### src/rtl/output_collector.sv
`default_nettype none
// ============================================================================
// output_collector : captures chip results into a show-ahead FIFO stream
// Revision 1.0
// ============================================================================
module output_collector #(
  parameter int IO_DATA_WIDTH      = 16,
  parameter int ACCUMULATION_WIDTH = 32,
  parameter int FEATURE_MAP_WIDTH  = 1024,
  parameter int FEATURE_MAP_HEIGHT = 1024,
  parameter int OUTPUT_NB_CHANNELS = 64,
  parameter int FRAME_OUTPUTS      = FEATURE_MAP_WIDTH*FEATURE_MAP_HEIGHT*OUTPUT_NB_CHANNELS,
  parameter int FIFO_DEPTH         = 8
) (
  input  logic                                    clk,
  input  logic                                    arst_n_in,
  input  logic [IO_DATA_WIDTH-1:0]                con_1,
  input  logic [IO_DATA_WIDTH-1:0]                con_2,
  input  logic                                    driving_cons,
  input  logic                                    output_valid,
  input  logic [$clog2(FEATURE_MAP_WIDTH)-1:0]    output_x,
  input  logic [$clog2(FEATURE_MAP_HEIGHT)-1:0]   output_y,
  input  logic [$clog2(OUTPUT_NB_CHANNELS)-1:0]   output_ch,
  input  logic                                    running,
  output logic                                    out_valid,
  input  logic                                    out_ready,
  output logic [ACCUMULATION_WIDTH-1:0]           out_data,
  output logic [$clog2(FEATURE_MAP_WIDTH)-1:0]    out_x,
  output logic [$clog2(FEATURE_MAP_HEIGHT)-1:0]   out_y,
  output logic [$clog2(OUTPUT_NB_CHANNELS)-1:0]   out_ch,
  output logic [$clog2(FIFO_DEPTH+1)-1:0]         fifo_level,
  output logic [$clog2(FRAME_OUTPUTS+1)-1:0]      out_count,
  output logic                                    frame_done,
  output logic [3:0]                              err
);

  localparam int XW  = $clog2(FEATURE_MAP_WIDTH);
  localparam int YW  = $clog2(FEATURE_MAP_HEIGHT);
  localparam int CHW = $clog2(OUTPUT_NB_CHANNELS);
  localparam int PW  = $clog2(FIFO_DEPTH);
  localparam int LW  = $clog2(FIFO_DEPTH+1);
  localparam int CW  = $clog2(FRAME_OUTPUTS+1);
  localparam int EW  = ACCUMULATION_WIDTH + XW + YW + CHW;

  localparam logic [CW-1:0] FRAME_CNT = CW'(FRAME_OUTPUTS);
  localparam logic [LW-1:0] DEPTH_LVL = LW'(FIFO_DEPTH);

  typedef enum logic [1:0] {
    IDLE    = 2'd0,
    COLLECT = 2'd1,
    DRAIN   = 2'd2,
    DONE    = 2'd3
  } state_t;

  state_t          state_q, state_d;
  logic [CW-1:0]   count_q, count_d;
  logic [3:0]      err_q, err_d;
  logic [PW-1:0]   wr_ptr_q, wr_ptr_d;
  logic [PW-1:0]   rd_ptr_q, rd_ptr_d;
  logic [LW-1:0]   level_q, level_d;
  logic [EW-1:0]   mem_q [FIFO_DEPTH];
  logic [EW-1:0]   mem_d [FIFO_DEPTH];

  logic            cap;
  logic            collect_now;
  logic            push_req;
  logic            push;
  logic            pop;
  logic            empty;
  logic            full;
  logic [LW-1:0]   level_after_pop;
  logic [EW-1:0]   head;

  // FSM and FIFO share one process: DRAIN exit and overflow both depend on FIFO state
  always_comb begin
    state_d         = state_q;
    count_d         = count_q;
    err_d           = err_q;
    wr_ptr_d        = wr_ptr_q;
    rd_ptr_d        = rd_ptr_q;
    level_d         = level_q;
    mem_d           = mem_q;
    collect_now     = 1'b0;
    push_req        = 1'b0;
    push            = 1'b0;
    cap             = output_valid & driving_cons;
    empty           = (level_q == '0);
    full            = (level_q == DEPTH_LVL);
    pop             = ~empty & out_ready;
    level_after_pop = level_q - LW'(pop);

    if ((state_q == IDLE) && running) begin
      count_d = '0;
      err_d   = '0;
    end
    if (output_valid && !driving_cons) err_d[1] = 1'b1;

    unique case (state_q)
      IDLE: begin
        if (running) begin
          state_d     = COLLECT;
          collect_now = 1'b1;
        end else if (cap) begin
          err_d[3] = 1'b1;
        end
      end
      COLLECT: collect_now = 1'b1;
      DRAIN: begin
        if (cap) err_d[3] = 1'b1;
        if (level_after_pop == '0) state_d = DONE;
      end
      DONE: begin
        if (cap) err_d[3] = 1'b1;
        state_d = IDLE;
      end
      default: state_d = IDLE;
    endcase

    if (collect_now) begin
      if (cap) begin
        push_req = 1'b1;
        if (count_d != FRAME_CNT) count_d = count_d + CW'(1);
      end
      if (count_d == FRAME_CNT) begin
        state_d = DRAIN;
      end else if (!running) begin
        state_d  = DRAIN;
        err_d[2] = 1'b1;
      end
    end

    // A full FIFO still accepts a push when the head leaves in the same cycle
    push = push_req & (~full | pop);
    if (push_req && full && !pop) err_d[0] = 1'b1;

    if (push) begin
      mem_d[wr_ptr_q] = {con_2, con_1, output_x, output_y, output_ch};
      wr_ptr_d        = wr_ptr_q + PW'(1);
    end
    if (pop) rd_ptr_d = rd_ptr_q + PW'(1);
    level_d = level_q + LW'(push) - LW'(pop);
  end

  always_ff @(posedge clk or negedge arst_n_in) begin
    if (!arst_n_in) begin
      state_q  <= IDLE;
      count_q  <= '0;
      err_q    <= '0;
      wr_ptr_q <= '0;
      rd_ptr_q <= '0;
      level_q  <= '0;
      for (int i = 0; i < FIFO_DEPTH; i++) mem_q[i] <= '0;
    end else begin
      state_q  <= state_d;
      count_q  <= count_d;
      err_q    <= err_d;
      wr_ptr_q <= wr_ptr_d;
      rd_ptr_q <= rd_ptr_d;
      level_q  <= level_d;
      mem_q    <= mem_d;
    end
  end

  assign head       = empty ? '0 : mem_q[rd_ptr_q];
  assign out_valid  = ~empty;
  assign out_data   = head[EW-1 -: ACCUMULATION_WIDTH];
  assign out_x      = head[YW+CHW +: XW];
  assign out_y      = head[CHW +: YW];
  assign out_ch     = head[0 +: CHW];
  assign fifo_level = level_q;
  assign out_count  = count_q;
  assign frame_done = (state_q == DONE);
  assign err        = err_q;

endmodule
`default_nettype wire

### config.mk
export PLATFORM = ihp-sg13g2
export DESIGN_NAME = output_collector
export DESIGN_NICKNAME = d
export VERILOG_FILES = /design/src/rtl/output_collector.sv
export SDC_FILE = /design/constraint.sdc
export NUM_CORES = 1
export LEC_CHECK = 0
export ABC_AREA = 0
export BUFFER_PORTS_ARGS = -buffer_cell sg13g2_buf_2
export CORE_ASPECT_RATIO = 2
export CORE_MARGIN = 20
export CORE_UTILIZATION = 30
export DETAILED_ROUTE_END_ITERATION = 16
export GPL_TIMING_DRIVEN = 0
export PLACE_DENSITY = 0.46
export SYNTH_ARGS = -nofsm -noshare
export SYNTH_HDL_FRONTEND = slang
export SYNTH_SLANG_ARGS = --single-unit
export TNS_END_PERCENT = 5
### constraint.sdc
create_clock -name clk -period 1.66 [get_ports clk]
set_input_delay 0.166 -clock clk [delete_from_list [all_inputs] [get_ports clk]]
set_output_delay 0.166 -clock clk [all_outputs]
set_load 0.02 [all_outputs]
### ihp-sg13g2_excerpts/config.mk
# Excerpt of ihp-sg13g2/config.mk
# A value set with ?= is a default, which the design's own settings replace.
export DONT_USE_CELLS += \
sg13g2_lgcp_1 \
sg13g2_sighold \
sg13g2_slgcp_1 \
sg13g2_dfrbp_2
export MIN_ROUTING_LAYER    ?= Metal2
export MAX_ROUTING_LAYER    ?= Metal5
### ihp-sg13g2_excerpts/tech.lef
# Excerpt of ihp-sg13g2/lef/sg13g2_tech.lef
LAYER Metal2
  TYPE ROUTING ;
  DIRECTION VERTICAL ;
  PITCH 0.48 ;
  WIDTH 0.20 ;
END Metal2
LAYER Metal3
  TYPE ROUTING ;
  DIRECTION HORIZONTAL ;
  PITCH 0.42 ;
  WIDTH 0.20 ;
END Metal3
LAYER Metal4
  TYPE ROUTING ;
  DIRECTION VERTICAL ;
  PITCH 0.48 ;
  WIDTH 0.20 ;
END Metal4
LAYER Metal5
  TYPE ROUTING ;
  DIRECTION HORIZONTAL ;
  PITCH 0.42 ;
  WIDTH 0.20 ;
END Metal5
# Excerpt of ihp-sg13g2/lef/sg13g2_stdcell.lef
SITE CoreSite
  CLASS CORE ;
  SIZE 0.48 BY 3.78 ;
END CoreSite
### ihp-sg13g2_excerpts/setRC.tcl
# Excerpt of ihp-sg13g2/setRC.tcl
# Resistance in kohm and capacitance in pF, per um of wire. Final timing uses extracted values instead.
set_layer_rc -layer Metal2 -resistance 2.53519E-03 -capacitance 1.69121E-04
set_layer_rc -layer Metal3 -resistance 1.54329E-03 -capacitance 1.82832E-04
set_layer_rc -layer Metal4 -resistance 6.31424E-04 -capacitance 1.66454E-04
set_layer_rc -layer Metal5 -resistance 6.84051E-04 -capacitance 8.57431E-05
set_wire_rc -signal -resistance 2.07259E-03 -capacitance 1.73072E-04
set_wire_rc -clock -resistance 2.48603E-03 -capacitance 1.44812E-04
### ihp-sg13g2_excerpts/cells.lib
/* Excerpt of the cell library that the flow read, with its values unchanged. It holds, for a
   selection of cell families, the type with the most instances after synthesis of run 1. Some cells
   of the worst setup path after layout of run 1 are included. Some of that path's arcs have their
   delay table, with only the index points near the path's slews and loads. The other tables are
   samples, cut to their first index points. Everything else is left out. */
/* ihp-sg13g2/lib/sg13g2_stdcell_typ_1p20V_25C.lib */
library (sg13g2_stdcell_typ_1p20V_25C) {
  delay_model : table_lookup;
  capacitive_load_unit (1,pf);
  leakage_power_unit : "1pW";
  time_unit : "1ns";
  voltage_unit : "1V";
  input_threshold_pct_fall : 50;
  input_threshold_pct_rise : 50;
  nom_temperature : 25;
  nom_voltage : 1.2;
  output_threshold_pct_fall : 50;
  output_threshold_pct_rise : 50;
  slew_lower_threshold_pct_fall : 20;
  slew_lower_threshold_pct_rise : 20;
  slew_upper_threshold_pct_fall : 80;
  slew_upper_threshold_pct_rise : 80;
  operating_conditions (sg13g2_stdcell_typ_1p20V_25C) {
    process : 1;
    temperature : 25;
    voltage : 1.2;
  }
  lu_table_template (TIMING_DELAY_7x7ds1) {
    variable_1 : input_net_transition;
    variable_2 : total_output_net_capacitance;
  }
  power_lut_template (passive_POWER_7x1ds1) {
    variable_1 : input_transition_time;
  }
  cell (sg13g2_a21oi_1) {
    area : 9.072;
    pin (Y) {
      direction : "output";
      function : "!((A1*A2)+B1)";
      timing () {
        related_pin : "A1";
        timing_sense : negative_unate;
        timing_type : combinational;
        cell_fall (TIMING_DELAY_7x7ds1) {
          index_1 ("0.0186, 0.0966");
          index_2 ("0.001, 0.0234");
          values ( \
            "0.0394872, 0.134277", \
            "0.0686326, 0.176287" \
          );
        }
      }
    }
    pin (A1) {
      direction : "input";
      capacitance : 0.00301392;
      rise_capacitance : 0.00298592;
      fall_capacitance : 0.00304192;
    }
    pin (A2) {
      direction : "input";
      capacitance : 0.00304949;
      rise_capacitance : 0.00309582;
      fall_capacitance : 0.00300316;
    }
    pin (B1) {
      direction : "input";
      capacitance : 0.00287829;
      rise_capacitance : 0.0029488;
      fall_capacitance : 0.00280779;
    }
  }
  cell (sg13g2_buf_1) {
    area : 7.2576;
    cell_leakage_power : 110.317;
    pin (X) {
      direction : "output";
      function : "A";
    }
    pin (A) {
      direction : "input";
      capacitance : 0.00226339;
      rise_capacitance : 0.00229273;
      fall_capacitance : 0.00223405;
    }
  }
  cell (sg13g2_buf_8) {
    area : 23.5872;
    pin (X) {
      direction : "output";
      function : "A";
      timing () {
        related_pin : "A";
        timing_sense : positive_unate;
        timing_type : combinational;
        cell_rise (TIMING_DELAY_7x7ds1) {
          index_1 ("0.0186, 0.0966");
          index_2 ("0.001, 0.1872");
          values ( \
            "0.0558704, 0.128711", \
            "0.0936785, 0.167695" \
          );
        }
      }
    }
    pin (A) {
      direction : "input";
      capacitance : 0.00856578;
      rise_capacitance : 0.00870885;
      fall_capacitance : 0.00842272;
    }
  }
  cell (sg13g2_dfrbpq_1) {
    area : 48.9888;
    cell_leakage_power : 510.516;
    pin (Q) {
      direction : "output";
      function : "IQ";
    }
    pin (CLK) {
      direction : "input";
      capacitance : 0.00276968;
      rise_capacitance : 0.00296935;
      fall_capacitance : 0.00253673;
      internal_power () {
        rise_power (passive_POWER_7x1ds1) {
          index_1 ("0.0186, 0.0966");
          values ( \
            "0.0110468, 0.0106605" \
          );
        }
      }
    }
    pin (D) {
      direction : "input";
      capacitance : 0.00141962;
      rise_capacitance : 0.00140953;
      fall_capacitance : 0.00142972;
    }
    pin (RESET_B) {
      direction : "input";
      capacitance : 0.00508666;
      rise_capacitance : 0.00509659;
      fall_capacitance : 0.00507838;
    }
    ff (IQ,IQN) {
      clear : "RESET_B'";
      clocked_on : "CLK";
      next_state : "D";
    }
  }
  cell (sg13g2_dfrbpq_2) {
    area : 50.8032;
    pin (Q) {
      direction : "output";
      function : "IQ";
      timing () {
        related_pin : "CLK";
        timing_sense : non_unate;
        timing_type : rising_edge;
        cell_rise (TIMING_DELAY_7x7ds1) {
          index_1 ("0.0186, 0.0966");
          index_2 ("0.001, 0.0468");
          values ( \
            "0.167479, 0.239245", \
            "0.205028, 0.276785" \
          );
        }
      }
    }
    pin (CLK) {
      direction : "input";
      capacitance : 0.00277906;
      rise_capacitance : 0.00297907;
      fall_capacitance : 0.00254571;
    }
    pin (D) {
      direction : "input";
      capacitance : 0.00142328;
      rise_capacitance : 0.00141333;
      fall_capacitance : 0.00143324;
    }
    pin (RESET_B) {
      direction : "input";
      capacitance : 0.00513072;
      rise_capacitance : 0.00514108;
      fall_capacitance : 0.00512209;
    }
    ff (IQ,IQN) {
      clear : "RESET_B'";
      clocked_on : "CLK";
      next_state : "D";
    }
  }
  cell (sg13g2_mux2_1) {
    area : 18.144;
    cell_leakage_power : 246.339;
    pin (X) {
      direction : "output";
      function : "(!S*A0)+(S*A1)";
    }
    pin (A0) {
      direction : "input";
      capacitance : 0.00278055;
      rise_capacitance : 0.00282301;
      fall_capacitance : 0.00273808;
    }
    pin (A1) {
      direction : "input";
      capacitance : 0.00288461;
      rise_capacitance : 0.0029269;
      fall_capacitance : 0.00284232;
    }
    pin (S) {
      direction : "input";
      capacitance : 0.00505031;
      rise_capacitance : 0.00509659;
      fall_capacitance : 0.00500403;
    }
  }
  cell (sg13g2_nand2_1) {
    area : 7.2576;
    cell_leakage_power : 81.2456;
    pin (Y) {
      direction : "output";
      function : "!(A*B)";
    }
    pin (A) {
      direction : "input";
      capacitance : 0.00288593;
      rise_capacitance : 0.00292764;
      fall_capacitance : 0.00284422;
    }
    pin (B) {
      direction : "input";
      capacitance : 0.00297812;
      rise_capacitance : 0.00309603;
      fall_capacitance : 0.0028602;
    }
  }
  cell (sg13g2_nand3_1) {
    area : 9.072;
    pin (Y) {
      direction : "output";
      function : "!(A*B*C)";
      timing () {
        related_pin : "A";
        timing_sense : negative_unate;
        timing_type : combinational;
        cell_fall (TIMING_DELAY_7x7ds1) {
          index_1 ("0.0966, 0.174, 0.3294");
          index_2 ("0.001, 0.0234");
          values ( \
            "0.0694206, 0.217081", \
            "0.0856332, 0.252329", \
            "0.108146, 0.311207" \
          );
        }
      }
    }
    pin (A) {
      direction : "input";
      capacitance : 0.00287977;
      rise_capacitance : 0.00291574;
      fall_capacitance : 0.0028438;
    }
    pin (B) {
      direction : "input";
      capacitance : 0.00300949;
      rise_capacitance : 0.00311491;
      fall_capacitance : 0.00290407;
    }
    pin (C) {
      direction : "input";
      capacitance : 0.00297917;
      rise_capacitance : 0.00310025;
      fall_capacitance : 0.00285809;
    }
  }
  cell (sg13g2_nor3_2) {
    area : 16.3296;
    pin (Y) {
      direction : "output";
      function : "!(A+B+C)";
      timing () {
        related_pin : "B";
        timing_sense : negative_unate;
        timing_type : combinational;
        cell_rise (TIMING_DELAY_7x7ds1) {
          index_1 ("0.0186, 0.0966");
          index_2 ("0.001, 0.0468");
          values ( \
            "0.0646975, 0.269395", \
            "0.0892436, 0.298488" \
          );
        }
      }
    }
    pin (A) {
      direction : "input";
      capacitance : 0.00575969;
      rise_capacitance : 0.00569391;
      fall_capacitance : 0.00582547;
    }
    pin (B) {
      direction : "input";
      capacitance : 0.0057518;
      rise_capacitance : 0.00575015;
      fall_capacitance : 0.00575344;
    }
    pin (C) {
      direction : "input";
      capacitance : 0.00557185;
      rise_capacitance : 0.00574315;
      fall_capacitance : 0.00540054;
    }
  }
  cell (sg13g2_o21ai_1) {
    area : 9.072;
    pin (Y) {
      direction : "output";
      function : "!((A1+A2)*B1)";
      timing () {
        related_pin : "A1";
        timing_sense : negative_unate;
        timing_type : combinational;
        cell_rise (TIMING_DELAY_7x7ds1) {
          index_1 ("0.0186, 0.0966, 0.174");
          index_2 ("0.001, 0.0234");
          values ( \
            "0.0668415, 0.223627", \
            "0.0953483, 0.256032", \
            "0.113884, 0.283765" \
          );
        }
      }
    }
    pin (A1) {
      direction : "input";
      capacitance : 0.00337155;
      rise_capacitance : 0.00346418;
      fall_capacitance : 0.00327892;
    }
    pin (A2) {
      direction : "input";
      capacitance : 0.0033406;
      rise_capacitance : 0.00352754;
      fall_capacitance : 0.00315366;
    }
    pin (B1) {
      direction : "input";
      capacitance : 0.00320963;
      rise_capacitance : 0.00329962;
      fall_capacitance : 0.00311964;
    }
  }
  cell (sg13g2_or4_1) {
    area : 14.5152;
    pin (X) {
      direction : "output";
      function : "(A+B+C+D)";
      timing () {
        related_pin : "D";
        timing_sense : positive_unate;
        timing_type : combinational;
        cell_fall (TIMING_DELAY_7x7ds1) {
          index_1 ("0.0186, 0.0966, 0.174");
          index_2 ("0.001, 0.0234, 0.039");
          values ( \
            "0.140717, 0.227439, 0.269335", \
            "0.166576, 0.253652, 0.295168", \
            "0.190548, 0.278023, 0.319844" \
          );
        }
      }
    }
    pin (A) {
      direction : "input";
      capacitance : 0.00258785;
      rise_capacitance : 0.00260102;
      fall_capacitance : 0.00257468;
    }
    pin (B) {
      direction : "input";
      capacitance : 0.00249715;
      rise_capacitance : 0.00253225;
      fall_capacitance : 0.00246206;
    }
    pin (C) {
      direction : "input";
      capacitance : 0.00246439;
      rise_capacitance : 0.00251537;
      fall_capacitance : 0.00241342;
    }
    pin (D) {
      direction : "input";
      capacitance : 0.00238229;
      rise_capacitance : 0.00248657;
      fall_capacitance : 0.00227801;
    }
  }
}
**Yosys cells after proc, flatten, opt, wreduce, memory -nomap -nowiden**

Index checks and enable logic that the tools add are counted.

- Output and inout port bits: 95
- Flip-flop bits (word level): 507

- Bitwise operators: 8
- Mux-type cells: 31
- Add/sub/neg operators: 6
- Equal/unequal tests: 6
- $lt $le $gt $ge: 3
- Reduce and logical (&&, ||, !) cells: 13

Operators with widths:

| cell | count |
|---|---|
| 464-bit bitwise mux | 1 |
| 58-bit two-way mux | 4 |
| 58-bit binary-select mux with 3-bit select | 1 |
| 58-bit demux with 3-bit select | 1 |
| 27-bit two-way mux | 5 |
| 27-bit by 1-bit adder with 27-bit output, second input constant | 1 |
| 27-bit equality test, second input constant | 1 |
| 27-bit != test, second input constant | 1 |
| 1-bit two-way mux | 10 |
| 2-bit two-way mux | 5 |
| 4-bit >= comparator, second input constant | 2 |
| 4-bit logical NOT | 2 |
| 3-bit inverter with 4-bit output | 2 |
| 4-bit by 1-bit subtractor with 4-bit output | 2 |
| 3-bit by 1-bit adder with 3-bit output, second input constant | 2 |
| 2-bit case mux with 3 select lines | 1 |
| 1-bit logical AND | 5 |
| 4-bit by 1-bit adder with 4-bit output | 1 |
| 2-bit equality test, second input constant | 2 |
| 4-bit equality test, second input constant | 1 |
| 4-bit by 1-bit < comparator with 1-bit output, second input constant | 1 |
| 4-bit two-way mux | 1 |
| 1-bit case mux with 2 select lines | 2 |
| 2-bit nonzero test | 2 |
| other kinds (7) | 11 |

**Longest topological paths before layout**

Gate-level depths: netlist of run 1.

- Depth in word-level cells: 10
- Mapped depth: 13
- Depth with buffers taken out: 7

**Worst setup path before layout of run 1**

Ideal clock, no wire load.

- Path kind: flip-flop to flip-flop
- From: register count_q[1], in the netlist out_count[1]
- To: register err_q[2], in the netlist err[2]
- Arrival: 1.436 ns
- Path buffers: 4
- Path slack: 0.102 ns
- Period minus slack after synthesis: 1.558 ns
- Stages on the path, launching flop included: 12
- Cell sequence: dfrbpq_1 > buf_8 > nand4_1 > buf_4 > or4_1 > buf_1 > or2_1 > buf_1 > a21oi_1 > and4_1 > and3_2 > o21ai_1

- Longest elaborated chain between the ends: 8

RTL lines:

| element | RTL line | text |
|---|---|---|
| start, declared | 56 | `logic [CW-1:0] count_q, count_d;` |
| start signal, assigned | 155 | `count_q <= count_d;` |
| 27-bit two-way mux (*) | 92 | `if ((state_q == IDLE) && running) begin` |
| 27-bit by 1-bit adder with 27-bit output or 27-bit != test (tied branches) | 122 | `if (count_d != FRAME_CNT) count_d = count_d + CW'(1);` |
| 27-bit two-way mux | 122 |  |
| 27-bit two-way mux (*) | 120 | `if (cap) begin` |
| 27-bit two-way mux (*) | 119 | `if (collect_now) begin` |
| 27-bit equality test (*) | 124 | `if (count_d == FRAME_CNT) begin` |
| 1-bit two-way mux (*) | 124 |  |
| 1-bit two-way mux (*) | 119 |  |
| via err_d[2] | 57 | `logic [3:0] err_q, err_d;` |
| end signal, assigned | 156 | `err_q <= err_d;` |
| end, declared | 57 |  |

Mark *: on every way through the listed nets, which the timed path passes. The rest lies on a longest branch. The select of a mux whose other input is x is not followed.
A chain may end at the register's enable or synchronous reset.

**Worst setup path in the final report of run 1**

- From: register count_q[3], in the netlist out_count[3]
- To: register state_q[1]

- Longest elaborated chain between the ends: 8

RTL lines:

| element | RTL line | text |
|---|---|---|
| 27-bit two-way mux (*) | 92 |  |
| 27-bit by 1-bit adder with 27-bit output or 27-bit != test (tied branches) | 122 |  |
| 27-bit two-way mux | 122 |  |
| 27-bit two-way mux (*) | 120 |  |
| 27-bit two-way mux (*) | 119 |  |
| 27-bit equality test (*) | 124 |  |
| 2-bit two-way mux (*) | 124 |  |
| 2-bit two-way mux (*) | 119 |  |
| via state_d[1] | 55 | `state_t state_q, state_d;` |
| end signal, assigned | 154 | `state_q <= state_d;` |
| end, declared | 55 |  |

Marks and branches as above.

**The excerpt's cells in the synthesized netlist of run 1**

Cells by type:

| library cell | count | total area (sq um) |
|---|---|---|
| dfrbpq_1 | 507 | 24837.3 |
| mux2_1 | 479 | 8691.0 |
| buf_1 | 135 | 979.8 |
| nand2_1 | 83 | 602.4 |
| a21oi_1 | 73 | 662.3 |
| o21ai_1 | 24 | 217.7 |
| nand3_1 | 22 | 199.6 |
| buf_8 | 20 | 471.7 |
| or4_1 | 3 | 43.5 |
| nor3_2 | 2 | 32.7 |
| other types (26) | 429 | 7688.4 |
| total | 1777 | 44426.4 |

**Cell delays on the worst setup path of the routed design of run 1**

With extracted wires. A load is pins plus wire; the timer also models wire resistance, so a delay can differ from the table's value at that load.

- Path kind: flip-flop to flip-flop
- Launch clock arrival: 0.3277 ns

Arcs:

| library cell | pins | transitions | wire delay to the input (ns) | slew at the input (ns) | fanout | output load (pF) | arc delay (ns) |
|---|---|---|---|---|---|---|---|
| dfrbpq_2 | CLK -> Q | rise -> rise | 0.0000 | 0.0273 | 2 | 0.0128 | 0.1902 |
| buf_8 | A -> X | rise -> rise | 0.0001 | 0.0397 | 5 | 0.0167 | 0.0722 |
| nand4_1 | C -> Y | rise -> fall | 0.0002 | 0.0226 | 1 | 0.0086 | 0.1407 |
| buf_2 | A -> X | fall -> fall | 0.0001 | 0.1268 | 5 | 0.0241 | 0.1385 |
| or4_1 | D -> X | fall -> fall | 0.0003 | 0.0511 | 1 | 0.0114 | 0.1915 |
| buf_8 | A -> X | fall -> fall | 0.0001 | 0.0680 | 4 | 0.0273 | 0.0958 |
| nor3_2 | B -> Y | fall -> rise | 0.0004 | 0.0268 | 4 | 0.0239 | 0.1697 |
| buf_1 | A -> X | rise -> rise | 0.0006 | 0.1856 | 1 | 0.0059 | 0.1206 |
| a21oi_1 | A1 -> Y | rise -> fall | 0.0001 | 0.0389 | 1 | 0.0080 | 0.0776 |
| a22oi_1 | B2 -> Y | fall -> rise | 0.0001 | 0.0661 | 2 | 0.0094 | 0.1174 |
| nand3_1 | A -> Y | rise -> fall | 0.0001 | 0.1156 | 1 | 0.0108 | 0.1403 |
| o21ai_1 | A1 -> Y | fall -> rise | 0.0002 | 0.1208 | 1 | 0.0027 | 0.1134 |

- Arrival: 1.8980 ns
- Data required time: 1.8576 ns
- Path slack: -0.0404 ns

==> results.json, run 1 <==
{
  "antenna_cells": 0,
  "core_mm2": 0.147,
  "clkTransAtPathRegs_ps": 30,
  "placed_cells": 2073,
  "clkSinkCount": 507,
  "tritoncts": "done",
  "fmax_ghz": 0.588,
  "place_ws_ps": -1130,
  "htree_levels": 4,
  "syn_to_final_growth_pct": 24.0,
  "tns_ps": -103,
  "worstPathMaxFanout": 5,
  "power_density_mw_per_mm2": 985,
  "chipHeight_um": 584,
  "io_buffers": 98,
  "yosys_warnings": 1,
  "setup_viol_count_final": 6,
  "fin_nets": 2310,
  "violations": "fanout limit, setup timing",
  "hold_class": "in2reg",
  "cp-end-kind": "flop",
  "hpwlAfterDp_mm": 83.0,
  "min_period_over_period_pct": 102,
  "place.gp.congestion": 0.497,
  "vias_per_cell": 7.16,
  "ys_seq_area_share_pct": 55.9,
  "drv_fanout": 1,
  "finalMaxSlewViolations": 0,
  "drc": 0,
  "synth_cell_type_count": 36,
  "tap_cells": 0,
  "avgSynthCellArea_um2": 25.0,
  "skew_ps": 12.3,
  "cp-start-kind": "flop",
  "worstMarginPinSlew_ps": 353,
  "drive_gt1_share_pct": 22.4,
  "die_area_mm2": 0.182,
  "ant_nets": 0,
  "die_x_um": 312,
  "synth-main-ff-cell": "dfrbpq_1",
  "yosysTopAreaCell": "dfrbpq_1",
  "grt_pass1_vias": 17300,
  "routed_wl_mm": 110,
  "max_cap_violations": 0,
  "seqCellArea_mm2": 0.0249,
  "min_from": "driving_cons",
  "clk_latency_ps": 330,
  "cp-startpoint": "out_count[3]$_DFF_PN0_",
  "synth.net_count": 1841,
  "p_leak_nw": 6230,
  "cp_data_required_time_ps": 1860,
  "rsz0062_at_grt": "yes",
  "worstPathArrival_ps": 1900,
  "max-vdd-ir-drop_mv": 17.2,
  "grt_max_degree": 17,
  "slew_headroom_pct": 85.9,
  "gr-total-overflow": 0,
  "grt_pass1_wl_mm": 156,
  "period_minus_slack_ps": 1700,
  "r2r_start": "out_count[3]$_DFF_PN0_",
  "syn_area_mm2": 0.0444,
  "drtIter0Drc": 884,
  "root_buffer": "buf_16",
  "pin_count": 159,
  "synthCells": 1777,
  "instances_no_fill": 2245,
  "fin_ws_ps": -40.3,
  "initial_utilization_pct": 30.3,
  "antenna_found_initial": 0,
  "fillers": 8750,
  "fin_util_pct": 37.5,
  "ys_seq_elements": 507,
  "rows": 143,
  "numCtsBuffers": 81,
  "multiInputGateArea_mm2": 0.0173,
  "synth_area_leaders": "dfrbpq_1, mux2_1, mux4_1",
  "drtPass1Iterations": 5,
  "critical_path_class": "reg2reg",
  "yosysTopAreaCellShare_pct": 55.9,
  "track_usage_pct": 7.81,
  "clock_path_buffers": 3,
  "via_count": 16100,
  "hold_violations": 0,
  "routedWlPerCell_um": 49.2,
  "status": "complete, but fails checks"
}
==> metrics by stage <==
step | power (mW) | hold slack (ps) | cell area (um2)
5_1_grt | 56.5 | 16.3 | 55100
4_1_cts | 53.4 | 13.7 | 53400
3_5_place_dp | 40.1 | 287 | 46800
6_report | 54.3 | 101 | 55100
2_1_floorplan | 34.8 | 263 | 44400
3_3_place_gp | 39.7 | 283 | 45300
==> layer usage <==
metal | wire length (um) | share of wire (%) | global-route usage [%]
Metal3 | 44300 | 40 | 11.2
Metal4 | 2210 | 2.0 | 0.120
Metal2 | 63900 | 58 | 20.9
Metal5 | 0 | 0 | 0
==> cell usage after synthesis (8+ instances only) <==
library cell  instances
a21o_1                8
a21oi_1              73
a22oi_1              26
and2_1                9
buf_1               135
buf_2                40
buf_4                22
buf_8                20
dfrbpq_1            507
inv_1                34
mux2_1              479
mux4_1              116
nand2_1              83
nand2b_1             65
nand3_1              22
nand4_1              11
nor2_1               27
nor3_1               19
nor4_1                8
o21ai_1              24
==> cells in the final DEF (no fill, tap or decap), types with 3 or more instances in the layout <==
cell / n
or4_1: 3
and4_1: 5
a21o_1: 8
and2_1: 8
nor3_1: 16
nand3b_1: 3
buf_4: 42
xnor2_1: 5
nor3_2: 5
dfrbpq_2: 14
buf_16: 134
nand4_1: 11
a21oi_2: 38
buf_2: 116
nor2_2: 3
or3_1: 3
nand3_1: 22
a21oi_1: 35
mux4_1: 116
nor4_1: 5
or2_1: 4
a22oi_1: 26
inv_1: 31
dfrbpq_1: 493
buf_1: 269
o21ai_1: 24
nand2b_1: 64
nor2b_1: 3
nand2_1: 77
nor2_1: 26
buf_8: 128
nand2_2: 7
nor4_2: 6
mux2_1: 479
==> layout make-up <==
type	count	share of cell area [%]
multi-input cells	1013	31.4
plain buffers	205	5.60
repair buffers	404	10.8
clock buffers	82	6.75
flip-flops and latches	507	45.1
inverters	34	0.365
==> final timing paths <==
path	endpoint	slack (ps)	cells after the start
max reg2reg	state_q[1]$_DFF_PN0_	-40	11
max	state_q[1]$_DFF_PN0_	-40	11
min	err[3]$_DFF_PN0_	100	3
min in group asynchronous	mem_q[422]$_DFFE_PN0P_	410	2
max in group asynchronous	mem_q[20]$_DFFE_PN0P_	330	6
min reg2reg	wr_ptr_q[0]$_DFFE_PN0P_	290	1
==> power by group <==
group	switching, mW	total (mW)	internal [mW]
clock network	3.86	11.0	7.18
registers	1.74	25.3	23.6
logic	7.19	17.9	10.7
==> sequential cells by signal, indices dropped and copies added, names as in the netlist <==
signal,count
err,4
fifo_level,4
mem_q,464
wr_ptr_q,3
rd_ptr_q,3
out_count,27
state_q,2
==> logic make-up after synthesis <==
family	after synthesis	synth area share, %
AOI/OAI and AO/OA	131	2.84
buffers and inverters	257	5.83
xor gates and xnor gates	7	0.229
DFF	507	55.9
and+or+nand+nor	280	5.68
muxes	595	29.5
==> worst max-delay path: stages (launching register included) <==
cell      delay, ps
dfrbpq_2        190
buf_8            70
nand4_1         140
buf_2           140
or4_1           190
buf_8           100
nor3_2          170
buf_1           120
a21oi_1          80
a22oi_1         120
nand3_1         140
o21ai_1         110
==> timing repair <==
item / 4_1_cts / 5_1_grt
endpoints found under the hold margin: 1 / 0
pin swaps: 23 / 28
cloned: 0 / 0
resized for setup: 400 / 153
setup endpoints to repair: 535 / 430
hold buffers: 2 / 0
setup buffers: 63 / 53
No activity file was read; power rests on OpenSTA's default activity.
==> run 2: changes to the inputs <==
CELL_PAD_IN_SITES_DETAIL_PLACEMENT = 1   (was default)
CELL_PAD_IN_SITES_GLOBAL_PLACEMENT = 1   (was default)
PLACE_DENSITY = 0.52   (was 0.46)
==> results.json, run 2 (same netlist as run 1, synthesis figures left out) <==
{
  "io_buffers": 98,
  "fin_nets": 2293,
  "finalMaxSlewViolations": 0,
  "violations": "fanout limit, setup timing",
  "vias_per_cell": 7.18,
  "routedWlPerCell_um": 50.4,
  "cp-end-kind": "flop",
  "dpl_cell_area_mm2": 0.0467,
  "initial_utilization_pct": 30.3,
  "largest_register_ffs": 464,
  "sw_frac_of_total_pct": 23.6,
  "fmax_ghz": 0.592,
  "tap_cells": 0,
  "hold_violations": 0,
  "clkTransAtPathRegs_ps": 30,
  "regMostFlops": "mem_q",
  "tns_ps": -82.7,
  "grt_pass1_vias": 17600,
  "cp_data_required_time_ps": 1870,
  "fillers": 9131,
  "critical_path_class": "reg2reg",
  "track_usage_pct": 7.94,
  "max_cap_violations": 0,
  "hold_class": "in2reg",
  "p_clk_share_pct": 20.0,
  "skew_ps": 13.7,
  "drive_gt1_share_pct": 23.6,
  "drtIter0Drc": 814,
  "max-vdd-ir-drop_mv": 14.3,
  "grt_pass1_wl_mm": 159,
  "pin_count": 159,
  "fin_ws_ps": -28.0,
  "cp-start-kind": "flop",
  "antenna_cells": 0,
  "p_leak_nw": 6070,
  "p_comb_share_pct": 34.1,
  "whs_ps": 107,
  "grt_max_degree": 17,
  "slew_headroom_pct": 88.5,
  "tritoncts": "done",
  "die_area_mm2": 0.182,
  "place.gp.congestion": 0.500,
  "period_minus_slack_ps": 1690,
  "p_int_mw": 42.3,
  "mostFrequentLayoutCells": "dfrbpq_1, mux2_1, buf_1",
  "antenna_found_initial": 0,
  "via_count": 16000,
  "numCtsBuffers": 81,
  "drtPass1Iterations": 5,
  "gr-total-overflow": 0,
  "sequentialPowerShare_pct": 45.8,
  "hpwlAfterDp_mm": 84.4,
  "setup_viol_count_final": 7,
  "die_x_um": 312,
  "power_density_mw_per_mm2": 989,
  "clkSinkCount": 507,
  "status": "complete, but fails checks",
  "rows": 143,
  "core_mm2": 0.147,
  "min_period_over_period_pct": 102,
  "routed_wl_mm": 112,
  "worstMarginPinSlew_ps": 288,
  "drv_fanout": 1,
  "clock_path_buffers": 3,
  "worstPathMaxFanout": 5,
  "power.switching_mw": 13.1,
  "stdcell_area_mm2": 0.0559,
  "ant_nets": 0,
  "rsz0062_at_grt": "yes",
  "layout_commonest_cell": "dfrbpq_1",
  "drc": 0,
  "worstPathArrival_ps": 1900,
  "syn_to_final_growth_pct": 25.9,
  "chipHeight_um": 584,
  "htree_levels": 4,
  "root_buffer": "buf_16",
  "clk_latency_ps": 340
}
run 2: cell count changes in the layout (fill, tap and decap cells not counted), moves of 7 or more:
| cell | before | now |
|---|---|---|
| buf_16 | 134 | 155 |
| a21oi_1 | 35 | 15 |
| a21oi_2 | 38 | 58 |
| buf_1 | 269 | 249 |
| buf_2 | 116 | 101 |
| buf_4 | 42 | 31 |
| buf_8 | 128 | 135 |
run 2: power by group through the flow:
stage	logic (mW)	registers (mW)	clock network, mW
4_1_cts	17.6	25.4	11.2
2_1_floorplan	10.0	24.8	0
5_1_grt	20.2	25.7	11.6
3_5_place_dp	14.6	25.4	0
3_3_place_gp	13.9	25.7	0
6_report	18.9	25.4	11.1
run 2: cell type report:
type,count,area (um2),area share [%]
Clock buffer,82,3720,6.65
Timing Repair Buffer,386,6400,11.4
Inverter,34,200,0.357
Buffer,206,3320,5.94
Sequential cell,507,24900,44.4
Multi-Input combinational cell,1013,17400,31.2
run 2: worst paths after layout:
check | startpoint | end | slack (ps) | cells after the start
worst max-delay path | out_count[4]$_DFF_PN0_ | err[2]$_DFF_PN0_ | -30 | 10
worst min-delay path | running | err[2]$_DFF_PN0_ | 110 | 4
worst max register to register | out_count[4]$_DFF_PN0_ | err[2]$_DFF_PN0_ | -30 | 10
worst min register to register | wr_ptr_q[0]$_DFFE_PN0P_ | wr_ptr_q[0]$_DFFE_PN0P_ | 300 | 1
max in group asynchronous | arst_n_in | out_count[13]$_DFF_PN0_ | 200 | 6
min in group asynchronous | arst_n_in | mem_q[30]$_DFFE_PN0P_ | 480 | 3
run 2: timing repair:
action | 4_1_cts | 5_1_grt
hold buffers | 2 | 1
endpoints found under the setup margin | 517 | 438
setup buffers | 44 | 49
gates resized for setup | 432 | 200
cloned | 0 | 0
pin swaps | 19 | 24
hold endpoints to repair | 1 | 1
run 2: worst max-delay path: stages (launching register included):
cell,delay (ps)
dfrbpq_2,190
buf_8,80
nand4_1,170
buf_2,160
or4_1,250
buf_1,100
nor4_2,200
or3_1,130
a22oi_1,100
and3_2,140
o21ai_1,80
run 2: per-layer routing:
layer   part of all wire (%)  wire length, um  track usage, %
Metal4                   1.0             1160          0.0322
Metal3                    39            43400            11.1
Metal5                     0                0               0
Metal2                    60            67700            21.7
run 2: stage by stage:
stage / power (mW) / util (%) / cells / worst slack, ps
after CTS: 54.2 / 36.6 / 2190 / -85.7
after detailed placement: 40.1 / 31.8 / 2072 / -1050
after global placement: 39.6 / 30.9 / 1875 / -5290
after global routing: 57.5 / 38.1 / 2228 / -144
final: 55.3 / 38.1 / 2228 / -28.0
after floorplan: 34.8 / - / 1777 / 102
==> run 3: changes to the inputs <==
CORE_ASPECT_RATIO = 1.1   (was 2)
==> results.json, run 3 (same netlist as run 1, synthesis figures left out) <==
{
  "fillers": 9162,
  "sequentialPowerShare_pct": 46.5,
  "tritoncts": "done",
  "worstMarginPinSlew_ps": 388,
  "rows": 106,
  "r2r_start": "out_count[3]$_DFF_PN0_",
  "crit_path_end": "fifo_level[1]",
  "routed_wl_mm": 107,
  "placed_cells": 2074,
  "p_leak_nw": 6090,
  "cp_data_required_time_ps": 1490,
  "fmax_ghz": 0.594,
  "gr-total-overflow": 0,
  "power_density_mw_per_mm2": 982,
  "tap_cells": 0,
  "fin_nets": 2300,
  "setup_viol_count_final": 1,
  "max-vdd-ir-drop_mv": 8.52,
  "max_cap_violations": 0,
  "min_period_over_period_pct": 101,
  "pin_count": 159,
  "use_metal3_pct": 12.7,
  "grt_use_metal4_pct": 0,
  "place.gp.congestion": 0.496,
  "tns_ps": -24.0,
  "regMostFlops": "mem_q",
  "path_common_cell": "buf_1",
  "via_count": 15500,
  "p_comb_share_pct": 33.3,
  "r2r_setup_slack_ps": 20,
  "power.switching_mw": 12.7,
  "hold_violations": 0,
  "worstPathMaxFanout": 4,
  "initial_utilization_pct": 30.2,
  "mostFrequentLayoutCells": "dfrbpq_1, mux2_1, buf_1",
  "clk_latency_ps": 340,
  "p_int_mw": 41.8,
  "min_from": "driving_cons",
  "syn_to_final_growth_pct": 24.9,
  "busiest_layer": "Metal2",
  "root_buffer": "buf_16",
  "skew_ps": 11.3,
  "routedWlPerCell_um": 47.7,
  "grt_pass1_vias": 17600,
  "largest_register_ffs": 464,
  "grt_max_degree": 17,
  "clkSinkCount": 507,
  "metal2_usage_pct": 18.4,
  "io_buffers": 98,
  "period_minus_slack_ps": 1680,
  "violations": "fanout limit, setup timing",
  "die_x_um": 407,
  "sw_frac_of_total_pct": 23.4,
  "drv_fanout": 1,
  "instances_no_fill": 2236,
  "ff2ff_path_depth": 10,
  "hpwlAfterDp_mm": 77.8,
  "clock_path_buffers": 3,
  "drc": 0,
  "worstPathArrival_ps": 1520,
  "status": "complete, but fails checks",
  "cpPeakStageDelay_ps": 210,
  "slew_headroom_pct": 84.5,
  "htree_levels": 4,
  "drive_gt1_share_pct": 22.5,
  "crit_chain": "buf_1 -> buf_1 -> buf_1 -> buf_1 -> buf_1 -> buf_1 -> buf_1 -> buf_1 -> buf_1 -> buf_1 -> buf_1 -> buf_1 -> buf_2 -> buf_8",
  "core_mm2": 0.147,
  "track_usage_pct": 7.64,
  "p_clk_share_pct": 20.2,
  "timing.rr.end": "state_q[0]$_DFF_PN0_",
  "drtIter0Drc": 504,
  "drtPass1Iterations": 4,
  "clkTransAtPathRegs_ps": 30,
  "numCtsBuffers": 81,
  "antenna_found_initial": 0,
  "cp-startpoint": "fifo_level[1]$_DFF_PN0_",
  "vias_per_cell": 6.93,
  "ant_nets": 0,
  "fin_ws_ps": -24.0,
  "cp-start-kind": "flop",
  "hold_class": "in2reg",
  "critPathSlowestCell": "dfrbpq_2",
  "rsz0062_at_grt": "yes",
  "cp-end-kind": "output pin",
  "layout_commonest_cell": "dfrbpq_1",
  "chipHeight_um": 444,
  "grt_pass1_wl_mm": 153,
  "critical_path_class": "reg2out",
  "finalMaxSlewViolations": 0,
  "die_area_mm2": 0.181
}
==> run 3: cell types whose count changed in the layout (fill, tap and decap cells not counted), sizes merged <==
| cell | previous run | this run |
|---|---|---|
| buf | 671 | 680 |
| antennanp | 0 | 1 |
| dlygate4sd3 | 3 | 1 |
==> run 3: per-stage QoR <==
stage	setup slack, ps	power [mW]	util (%)	hold slack, ps	cell area, um2
2_1_floorplan	102	34.8	-	263	44400
3_3_place_gp	-5290	39.6	30.8	287	45300
3_5_place_dp	-1000	39.9	31.8	290	46800
4_1_cts	-102	54.5	36.9	1.18	54200
5_1_grt	-155	56.7	37.8	10.4	55500
6_report	-24.0	54.5	37.8	63.5	55500
==> run 3: metal layers <==
metal	wire, um	part of all wire (%)	vias up
Metal1	-	-	7828
Metal3	48400	45	86
Metal5	0	0	-
Metal2	57700	54	7592
Metal4	486	0.46	0
==> run 3: worst min path at each step <==
stage          slack, ps                       to  depth (start not counted)
3_5_place_dp         290  wr_ptr_q[0]$_DFFE_PN0P_                          1
5_1_grt               10       err[1]$_DFFE_PN0P_                          4
4_1_cts                1       err[1]$_DFFE_PN0P_                          3
2_1_floorplan        260       err[0]$_DFFE_PN0P_                          0
6_report              60       err[1]$_DFFE_PN0P_                          4
3_3_place_gp         290  wr_ptr_q[0]$_DFFE_PN0P_                          1
==> run 3: layout make-up <==
cell class | count | area (um2) | area share [%]
Antenna cell | 1 | 5.44 | 0.00981
Buffer | 211 | 3310 | 5.97
Clock buffer | 82 | 3720 | 6.70
Inverter | 34 | 189 | 0.340
Multi-Input combinational cell | 1013 | 17300 | 31.2
Sequential cell | 507 | 24900 | 44.8
Timing Repair Buffer | 388 | 6090 | 11.0
==> run 3: critical path: cells and delay by family, from the launching register on <==
family / cells / cell delay (ps)
buffers and inverters: 14 / 960
DFF: 1 / 210
==> run 3: repair_timing <==
action,in CTS,in global routing
endpoints found under the setup margin,488,414
setup buffers,46,54
resized for setup,467,105
hold buffers,0,1
pin swaps,16,23
endpoints found under the hold margin,0,1
cloned,0,0
==> run 3: power groups by stage <==
stage	Clock, mW	Sequential, mW	Combinational (mW)
after global placement	0	25.6	13.9
final	11.0	25.3	18.1
after detailed placement	0	25.4	14.6
after floorplan	0	24.8	10.0
after CTS	11.1	25.3	18.0
after global routing	11.6	25.7	19.4
